$ cat src/rtl/apb_pkg.sv
// Shared APB definitions: bus width, master FSM states and slave register map.
package apb_pkg;

    localparam int APB_W    = 32;
    localparam int NUM_REGS = 4;

    typedef enum logic [1:0] {
        IDLE   = 2'd0,
        SETUP  = 2'd1,
        ACCESS = 2'd2
    } apb_state_e;

    localparam logic [APB_W-1:0] ADDR_NUMBER  = 32'h0000_0000;
    localparam logic [APB_W-1:0] ADDR_DATE    = 32'h0000_0004;
    localparam logic [APB_W-1:0] ADDR_SURNAME = 32'h0000_0008;
    localparam logic [APB_W-1:0] ADDR_NAME    = 32'h0000_000C;

endpackage

$ cat src/rtl/apb_master.sv
// Free-running APB master: samples the request on every SETUP entry and
// cycles SETUP/ACCESS back to back, capturing read data on completion.
module apb_master
    import apb_pkg::*;
(
    input  logic             PCLK,
    input  logic             PRESET,
    input  logic             PWRITE_MASTER,
    input  logic [APB_W-1:0] PADDR_MASTER,
    input  logic [APB_W-1:0] PWDATA_MASTER,
    output logic [APB_W-1:0] PRDATA_MASTER,
    output logic             PSEL,
    output logic             PENABLE,
    output logic             PWRITE,
    output logic [APB_W-1:0] PADDR,
    output logic [APB_W-1:0] PWDATA,
    input  logic [APB_W-1:0] PRDATA,
    input  logic             PREADY
);

    apb_state_e       state_reg  = IDLE;
    apb_state_e       state_next;
    logic             pwrite_reg = 1'b0;
    logic [APB_W-1:0] paddr_reg  = '0;
    logic [APB_W-1:0] pwdata_reg = '0;
    logic [APB_W-1:0] prdata_reg = '0;
    logic             psel_next;
    logic             penable_next;

    always_comb begin
        state_next   = state_reg;
        psel_next    = 1'b0;
        penable_next = 1'b0;
        case (state_reg)
            IDLE: begin
                state_next = SETUP;
            end
            SETUP: begin
                psel_next  = 1'b1;
                state_next = ACCESS;
            end
            ACCESS: begin
                psel_next    = 1'b1;
                penable_next = 1'b1;
                state_next   = PREADY ? SETUP : ACCESS;
            end
            default: begin
                state_next = IDLE;
            end
        endcase
    end

    always_ff @(posedge PCLK) begin
        if (PRESET) begin
            state_reg  <= IDLE;
            pwrite_reg <= 1'b0;
            paddr_reg  <= '0;
            pwdata_reg <= '0;
            prdata_reg <= '0;
        end else begin
            state_reg <= state_next;
            // Request is sampled only when a new transfer begins; held through ACCESS.
            if (state_next == SETUP) begin
                pwrite_reg <= PWRITE_MASTER;
                paddr_reg  <= PADDR_MASTER;
                pwdata_reg <= PWDATA_MASTER;
            end
            if (state_reg == ACCESS && PREADY && !pwrite_reg) begin
                prdata_reg <= PRDATA;
            end
        end
    end

    assign PSEL          = psel_next;
    assign PENABLE       = penable_next;
    assign PWRITE        = pwrite_reg;
    assign PADDR         = paddr_reg;
    assign PWDATA        = pwdata_reg;
    assign PRDATA_MASTER = prdata_reg;

endmodule

$ cat config.mk
export PLATFORM = asap7
export DESIGN_NAME = apb_master
export DESIGN_NICKNAME = d
export VERILOG_FILES = /design/src/rtl/apb_pkg.sv /design/src/rtl/apb_master.sv
export SDC_FILE = /design/constraint.sdc
export NUM_CORES = 1
export LEC_CHECK = 0
export ABC_AREA = 1
export BUFFER_PORTS_ARGS = -buffer_cell BUFx3_ASAP7_75t_R
export CAP_MARGIN = 20
export CORE_MARGIN = 0.5
export CORE_UTILIZATION = 50
export CORNER = TC
export CTS_CLUSTER_SIZE = 10
export DETAILED_ROUTE_END_ITERATION = 7
export PLACE_DENSITY_LB_ADDON = 0.05
export SLEW_MARGIN = 5
export SYNTH_ARGS = -nofsm -noshare
export SYNTH_HDL_FRONTEND = slang
export SYNTH_SLANG_ARGS = --single-unit
export TNS_END_PERCENT = 5
$ cat constraint.sdc
# times in ps, capacitances in fF
create_clock -name PCLK -period 220 [get_ports PCLK]
set_input_delay 44 -clock PCLK [delete_from_list [all_inputs] [get_ports PCLK]]
set_output_delay 44 -clock PCLK [all_outputs]
set_load 2 [all_outputs]
==> summary.md, run 1 <==
| Metric | Value |
|---|---|
| Routed Antenna Nets | `0` |
| DRC errors left | `0` |
| Sequential group share of total power | `0.492` |
| Pwr per Cell Area | `13470 nW/um^2` |
| Floorplan row count | `42` |
| RSZ-0062 raised after global routing | `true` |
| Placed Area | `84.64 um^2` |
| Die area | `154.7 um^2` |
| Crit. Startpoint | `state_reg[1]$_SDFF_PP0_` |
| Via count | `5053` |
| Routed WL per cell | `1.545 um` |
| Top-area cell type share of the netlist area | `0.4414` |
| Final Util | `0.7156` |
| Top cells by count, synth | `DFFHQNx1, INVx1, OAI21x1, AOI21x1, NAND3x1` |
| First-pass GRT wire length | `2183 um` |
| Hold Crit Depth | `3` |
| Switching share of power | `0.3128` |
| Die Ht | `12.44 um` |
| Critical R2R Launch | `state_reg[1]$_SDFF_PP0_` |
| Fmax | `4020 MHz` |
| Uppermost routed layer | `M5` |
| Grt ovf | `0` |
| Mapped cell area | `65.41 um^2` |
| DPL Wire Length | `948.6 um` |
| Final instance area | `92.47 um^2` |
| Pins Over Slew Limit | `0` |
| Worst-path clk slew | `28 ps` |
| Leakage power total | `0.08368 uW` |
| Final WS setup | `-28.78 ps` |
| Combinational Power Share | `0.281` |
| CTS H-tree depth | `3` |
| CP max FO | `3` |
| Worst-path cell chain | `BUFx3 > XOR2x2 > BUFx6f` |
| YS warnings | `1` |
| P_sw | `389.6 uW` |
| Synth top area cells | `DFFHQNx1, OAI21x1, AOI21x1` |
| DRT M2 WL | `467 um` |
| Final setup vio count | `2` |
| Worst-margin pin slew | `148.0 ps` |
| CTS Root Cell | `BUFx4` |
| DR WL M4 | `130 um` |
| Final wirelength | `1293 um` |
| Fin crit period | `248.8 ps` |
| Clock power share | `0.227` |
| P&R area growth vs syn | `41.37%` |
| Io pins | `199` |
| Unique masters post-synth | `16` |
| CTS max path bufs | `2` |
| Max-Cap Viols | `0` |
| Sink Count | `99` |
| Initial Util | `0.5062` |
| Yosys top cell by area | `DFFHQNx1` |
| Final hold violations | `0` |
| Violated checks | `negative setup slack` |
| Core area | `129.2 um^2` |
| First drt pass iteration count | `4` |
| Fraction of layout cells with a size suffix above 1 | `0.4290` |
| Critical path launch point type | `register` |
| Pint | `855.7 uW` |
| Via/cell ratio | `6.037` |
| Worst Path Arrival | `205 ps` |
| Type of the worst min-delay path | `primary input to register` |
| Reg2reg path depth | `6` |
| Status | `finished, violations left` |
| Inst Count DP | `739` |
| Crit share post-route | `1.131` |
| Port bufs | `198` |
| Die outline width | `12.44 um` |
| Post-synth net total | `572` |
| Worst-Skew Late Latency | `64 ps` |
| Seq/Total Area, Yosys | `0.4414` |
| Synth Flop Type | `DFFHQNx1` |
| CP endpoint kind | `primary output` |
| Slew headroom | `0.5373` |
| CP max stage delay | `58 ps` |
| Total CTS buffers | `9` |
| Tot Pwr | `1245 uW` |
| DR WL M3 | `620 um` |
| Seq cells post-synth | `99` |
| Gr usage total | `0.1083` |
| Min Hold Slack | `2.885 ps` |
| Worst VDD drop | `5.482 mV` |
| Largest net degree at the start of global routing | `64` |
| Worst Setup Path Type | `register to primary output` |
| Syn Inst Count | `472` |
| Post-route insts no fill | `837` |
| Cell at the slowest stage of the critical path | `DFFHQNx1` |
| Synth async-reset ratio | `0` |
| Final nets | `848` |
| N_diodes | `0` |
| CTS tree | `done` |
| Routability cong. | `0.5590` |
| Worst Clk Skew | `3.963 ps` |
| Vias in the first global route | `5132` |
| Iter 0 DRT Violations | `103` |
| Avg Cell Area, Syn | `0.1386 um^2` |
| Hold_sp | `PRDATA[18]` |
| CP required | `176 ps` |
-- worst max-delay path, delay by kind of cell, from the launching register on --
family,cells,cell delay (ps)
DFF,1,58
buffers and inverters,2,45
xor gates and xnor gates,1,37
-- per-layer routing --
metal | GRT usage | vias to the layer above
M1 | - | 2061
M2 | 0.2319 | 2540
M3 | 0.2159 | 333
M4 | 0.04082 | 119
M5 | 0.04277 | 0
M6 | 0 | 0
M7 | 0 | -
-- repair_timing --
item | in CTS | in global routing
endpoints found under the setup margin | 2 | 20
pin swaps | 1 | 1
resized for setup | 2 | 2
setup buffers | 4 | 0
hold buffers | 65 | 13
endpoints found under the hold margin | 65 | 13
-- power groups by stage --
stage / sequential (uW) / clock (uW) / combinational (uW)
after floorplan: 633 / 0 / 194
after global placement: 635 / 0 / 318
after detailed placement: 635 / 0 / 321
after CTS: 613 / 288 / 347
after global routing: 615 / 302 / 367
final: 613 / 282 / 350
-- per-stage QoR --
step / TNS (ps) / setup slack, ps
2_1_floorplan: 0 / 12.31
3_3_place_gp: 0 / 22.18
6_report: -54.71 / -28.78
3_5_place_dp: 0 / 22.81
5_1_grt: -81.49 / -36.50
4_1_cts: -56.71 / -29.71
-- area by class of cell --
| cell class | instances | area [um^2] |
|---|---|---|
| fillers | 648 | 36.74 |
| flip-flops and latches | 99 | 28.87 |
| multi-input cells | 235 | 28.71 |
| repair buffers | 303 | 26.48 |
| inverters | 100 | 4.403 |
| well taps | 84 | 2.449 |
| clock buffers | 12 | 1.268 |
| clock inverters | 4 | 0.2916 |
-- worst paths after layout --
| check | endpoint | slack [ps] |
|---|---|---|
| setup / recovery | PSEL | -29 |
| setup reg to reg | PADDR[10]$_SDFFE_PP0P_ | 5 |
| hold reg to reg | PWDATA[23]$_SDFFE_PP0P_ | 52 |
| hold / removal | PRDATA_MASTER[18]$_SDFFE_PP0P_ | 3 |
-- logic make-up after synthesis --
| group | share of synthesized area |
|---|---|
| AND/OR/NAND/NOR | 0.08872 |
| AO/OA/AOI/OAI | 0.3477 |
| XOR/XNOR | 0.002452 |
| flip-flops | 0.4414 |
| buffers and inverters | 0.1197 |
-- layout by cell type, fill, tap and decap left out --
cell,count
AND2x2,1
NOR2x2,1
INVx1,99
BUFx2,80
BUFx6f,13
BUFx4,9
BUFx10,2
BUFx3,210
NAND3x1,32
XOR2x2,1
DFFHQNx1,99
NOR2x1,1
AND3x1,1
OAI21x1,98
BUFx16f,1
NAND2x1,3
AOI21x1,97
INVx3,5
Note: power is estimated with default switching activity, not from simulation.
==> run 2, diff against run 1 <==
- GPL_TIMING_DRIVEN: unset -> 0
==> run 2 against run 1 <==
Net effect:
- the flow still finishes with violations (negative setup slack)
- fmax rose by 1.3%
- core utilization rose by 3.1 points
- sequential power barely moved
- combinational power rose by 7.1%
- critical path type unchanged
- largest power group unchanged
- highest routed layer unchanged
==> summary.md, run 2 (same netlist as run 1, synthesis figures left out) <==
| Metric | Value |
|---|---|
| Pins Over Slew Limit | `0` |
| Inst Count DP | `753` |
| Fmax | `4071 MHz` |
| P&R area growth vs syn | `47.44%` |
| Final WS setup | `-25.62 ps` |
| Worst Setup Path Type | `register to primary output` |
| Port bufs | `197` |
| Post-route insts no fill | `876` |
| Hold Path Sink | `PRDATA_MASTER[25]$_SDFFE_PP0P_` |
| Pwr per Cell Area | `14150 nW/um^2` |
| CP max FO | `2` |
| Die Ht | `12.44 um` |
| Io pins | `199` |
| CP endpoint kind | `primary output` |
| Iter 0 DRT Violations | `47` |
| Worst VDD drop | `6.269 mV` |
| Die outline width | `12.44 um` |
| Final wirelength | `1393 um` |
| Leakage power total | `0.08831 uW` |
| Reg2Reg Setup Slack | `-10 ps` |
| Routed Antenna Nets | `0` |
| CTS Root Cell | `BUFx4` |
| Most common cell after layout, fill and taps aside | `BUFx3` |
| Worst-Skew Late Latency | `65 ps` |
| Grt ovf | `0` |
| Worst-path clk slew | `27 ps` |
| CP required | `176 ps` |
| Routed WL per cell | `1.590 um` |
| DPL Wire Length | `1012 um` |
| Max-Cap Viols | `0` |
| Worst Path Arrival | `202 ps` |
| Vias in the first global route | `5179` |
| CTS H-tree depth | `3` |
| Min Hold Slack | `4.122 ps` |
| Via/cell ratio | `5.997` |
| Gr usage total | `0.1129` |
| Final hold violations | `0` |
| Reg2reg path depth | `7` |
| Final nets | `888` |
| Floorplan row count | `42` |
| N_diodes | `0` |
| Critical path launch point type | `register` |
| DRC errors left | `0` |
| Place WS | `-17.02 ps` |
| RSZ-0062 raised after global routing | `true` |
| Fraction of layout cells with a size suffix above 1 | `0.4571` |
| First-pass GRT wire length | `2226 um` |
| Initial Util | `0.5062` |
| Final setup vio count | `36` |
| Critical R2R Launch | `state_reg[1]$_SDFF_PP0_` |
| Most frequent cells in the layout | `BUFx3, BUFx2, DFFHQNx1, INVx1, OAI21x1` |
| Type of the worst min-delay path | `primary input to register` |
| Total CTS buffers | `9` |
| Violated checks | `negative setup slack` |
| Sink Count | `99` |
| Fin crit period | `245.6 ps` |
| Hold_sp | `PRDATA[25]` |
| Crit share post-route | `1.116` |
| Status | `finished, violations left` |
| Slew headroom | `0.7655` |
| Die area | `154.7 um^2` |
| Worst-margin pin slew | `75.03 ps` |
| Core area | `129.2 um^2` |
| Routability cong. | `0.5619` |
| Hold Crit Depth | `3` |
| CTS tree | `done` |
| Largest net degree at the start of global routing | `16` |
| Worst Clk Skew | `4.086 ps` |
| First drt pass iteration count | `4` |
| Via count | `5253` |
| CTS max path bufs | `2` |
| Reg2reg end | `PADDR[16]$_SDFFE_PP0P_` |
run 2: per-layer routing:
metal / vias up / global-route usage / wire, um
M2: 2664 / 0.2384 / 505
M7: - / 0 / 0
M3: 329 / 0.2194 / 666
M4: 120 / 0.04899 / 138
M5: 0 / 0.04829 / 82
M1: 2140 / - / -
M6: 0 / 0 / 0
run 2: how the worst max path moves through the flow:
| stage | from | end | cells after the start |
|---|---|---|---|
| final | state_reg[1]$_SDFF_PP0_ | PSEL | 3 |
| after global routing | state_reg[1]$_SDFF_PP0_ | PSEL | 3 |
| after CTS | state_reg[0]$_SDFF_PP0_ | PSEL | 3 |
| after detailed placement | state_reg[0]$_SDFF_PP0_ | PENABLE | 4 |
| after global placement | state_reg[0]$_SDFF_PP0_ | PENABLE | 4 |
| after floorplan | state_reg[1]$_SDFF_PP0_ | PADDR[0]$_SDFFE_PP0P_ | 5 |
run 2: final cells by class:
type,count,area [um^2]
fill,615,32.78
sequential,99,28.87
multi-input combinational,235,28.71
timing repair buffer,305,25.43
inverter,100,4.389
buffer,38,4.287
tap,84,2.449
clock buffer,14,2.231
clock inverter,1,0.07290
run 2: report_power, final:
part | switching (uW) | internal, uW
logic | 195 | 180
clock network | 176 | 201
registers | 29.2 | 583
run 2: critical path, cell delays in order (launching register included):
cell and delay, ps:
DFFHQNx1 58, BUFx3 24, XOR2x2 36, BUFx6f 18
run 2: repair_timing:
item	in CTS	in global routing
hold buffers	76	22
setup endpoints to repair	33	97
pin swaps	4	4
endpoints found under the hold margin	78	22
resized for setup	16	14
gates cloned	0	3
setup buffers	7	1
run 2: per-stage QoR:
stage,TNS (ps),instance area (um^2),total power [uW],utilization
after global routing,-1044,96.43,1408,0.7463
after detailed placement,-224.5,85.09,957.4,0.6585
after floorplan,0,65.41,826.8,-
after global placement,-134.6,85.09,954.0,0.6585
after CTS,-121.7,94.23,1357,0.7293
final,-307.4,96.43,1365,0.7463
==> run 3, diff against run 2 <==
- CORE_ASPECT_RATIO: unset -> 1.5
==> run 3 against run 2 <==
Net effect:
- the run still ends with negative setup slack unresolved
- highest routed layer unchanged
- critical path type unchanged
- fmax barely moved
- via count is essentially flat
- largest cell class unchanged
- die area is 0.30% higher
- register-to-register slack better by 5 ps
==> summary.md, run 3 (same netlist as run 1, synthesis figures left out) <==
| Metric | Value |
|---|---|
| P&R area growth vs syn | `48.46%` |
| Worst Clk Skew | `3.416 ps` |
| Routability cong. | `0.5513` |
| Port bufs | `197` |
| CP max stage delay | `57 ps` |
| CTS H-tree depth | `3` |
| Worst Path Arrival | `201 ps` |
| Status | `finished, violations left` |
| Min Hold Slack | `2.743 ps` |
| Final hold violations | `0` |
| Leakage power total | `0.08867 uW` |
| CP max FO | `3` |
| Violated checks | `negative setup slack` |
| Worst VDD drop | `5.625 mV` |
| Most frequent cells in the layout | `BUFx3, BUFx2, DFFHQNx1` |
| Initial Util | `0.5114` |
| Routed WL per cell | `1.588 um` |
| N_diodes | `0` |
| Floorplan row count | `51` |
| Pins Over Slew Limit | `0` |
| Slew headroom | `0.7705` |
| Reg2reg path depth | `7` |
| Worst-margin pin slew | `73.45 ps` |
| Hold Path Sink | `PRDATA_MASTER[31]$_SDFFE_PP0P_` |
| CP endpoint kind | `primary output` |
| Pwr per Cell Area | `14000 nW/um^2` |
| Io pins | `199` |
| Routed Antenna Nets | `0` |
| Most common cell after layout, fill and taps aside | `BUFx3` |
| Critical path launch point type | `register` |
| Hold_sp | `PRDATA[31]` |
| CTS tree | `done` |
| Via/cell ratio | `5.870` |
| Sink Count | `99` |
| Hold Crit Depth | `3` |
| Type of the worst min-delay path | `primary input to register` |
| Largest net degree at the start of global routing | `16` |
| Die area | `155.1 um^2` |
| Place WS | `-15.78 ps` |
| Core area | `127.9 um^2` |
| DRC errors left | `0` |
| Fraction of layout cells with a size suffix above 1 | `0.4590` |
| Max-Cap Viols | `0` |
| CTS max path bufs | `2` |
| Grt ovf | `0` |
| RSZ-0062 raised after global routing | `true` |
| Reg2reg end | `PWDATA[26]$_SDFFE_PP0P_` |
| CP required | `176 ps` |
| Final wirelength | `1421 um` |
| CTS Root Cell | `BUFx4` |
| Die outline width | `10.34 um` |
| Final instance area | `97.10 um^2` |
| Placed Area | `85.61 um^2` |
| Die Ht | `15.01 um` |
| Tot Pwr | `1360 uW` |
| Worst-path cell chain | `BUFx3 > XOR2x2 > BUFx6f` |
| Register Area | `28.87 um^2` |
| Total CTS buffers | `9` |
| Fin crit period | `245.4 ps` |
| Fill cells | `654` |
| Cell at the slowest stage of the critical path | `DFFHQNx1` |
| Final Util | `0.7592` |
| Worst-path clk slew | `27 ps` |
| Worst-Skew Late Latency | `65 ps` |
| Gr usage total | `0.1116` |
| Final setup vio count | `48` |
| Worst Setup Path Type | `register to primary output` |
| Iter 0 DRT Violations | `50` |
| Fmax | `4074 MHz` |
| DPL Wire Length | `1037 um` |
| Via count | `5254` |
| Critical R2R Launch | `state_reg[1]$_SDFF_PP0_` |
| Reg2Reg Setup Slack | `-5 ps` |
| Multi-input logic area | `28.71 um^2` |
| Vias in the first global route | `5359` |
| Final WS setup | `-25.45 ps` |
| Crit share post-route | `1.116` |
| Final nets | `889` |
| First drt pass iteration count | `4` |
| First-pass GRT wire length | `2279 um` |
==> run 3: how the worst max path moves through the flow <==
| stage | start | depth (start not counted) | end |
|---|---|---|---|
| floorplan | state_reg[1]$_SDFF_PP0_ | 5 | PADDR[0]$_SDFFE_PP0P_ |
| global placement | state_reg[0]$_SDFF_PP0_ | 4 | PENABLE |
| detailed placement | state_reg[0]$_SDFF_PP0_ | 4 | PENABLE |
| CTS | state_reg[1]$_SDFF_PP0_ | 3 | PSEL |
| global route | state_reg[1]$_SDFF_PP0_ | 3 | PSEL |
| finish | state_reg[0]$_SDFF_PP0_ | 3 | PSEL |
==> run 3: area by class of cell <==
class / count / share of cell area
Clock buffer: 14 / 0.02162
Tap cell: 102 / 0.03063
Timing Repair Buffer: 307 / 0.2649
Buffer: 37 / 0.04354
Multi-Input combinational cell: 235 / 0.2956
Inverter: 100 / 0.04535
Sequential cell: 99 / 0.2973
Clock inverter: 1 / 0.001051
==> run 3: critical path, delay by kind of cell, from the launching register on <==
kind,cells,cell delay (ps)
DFF,1,57
xor gates and xnor gates,1,36
buffers and inverters,2,43
==> run 3: what timing repair did <==
item,CTS,global route
cloned,0,3
pin swaps,1,5
hold buffers,71,22
setup endpoints to repair,32,98
setup buffers,4,10
hold endpoints to repair,73,22
gates resized for setup,25,10
==> run 3: stage by stage <==
| stage | TNS, ps | std cells |
|---|---|---|
| 2_1_floorplan | 0 | 472 |
| 3_3_place_gp | -224.4 | 771 |
| 3_5_place_dp | -306.0 | 771 |
| 4_1_cts | -1117 | 861 |
| 5_1_grt | -1035 | 895 |
| 6_report | -145.1 | 895 |
==> run 3: layer usage <==
layer / track usage / up-vias / routed length [um]
M2: 0.2068 / 2690 / 467
M3: 0.2422 / 294 / 753
M6: 0 / 0 / 0
M7: 0 / - / 0
M1: - / 2142 / -
M4: 0.04079 / 128 / 111
M5: 0.05241 / 0 / 88
==> run 3: report_power, final <==
| part | switching (uW) | internal [uW] |
|---|---|---|
| registers | 29.6 | 583 |
| clock network | 180 | 188 |
| logic | 197 | 183 |
| total | 406 | 954 |
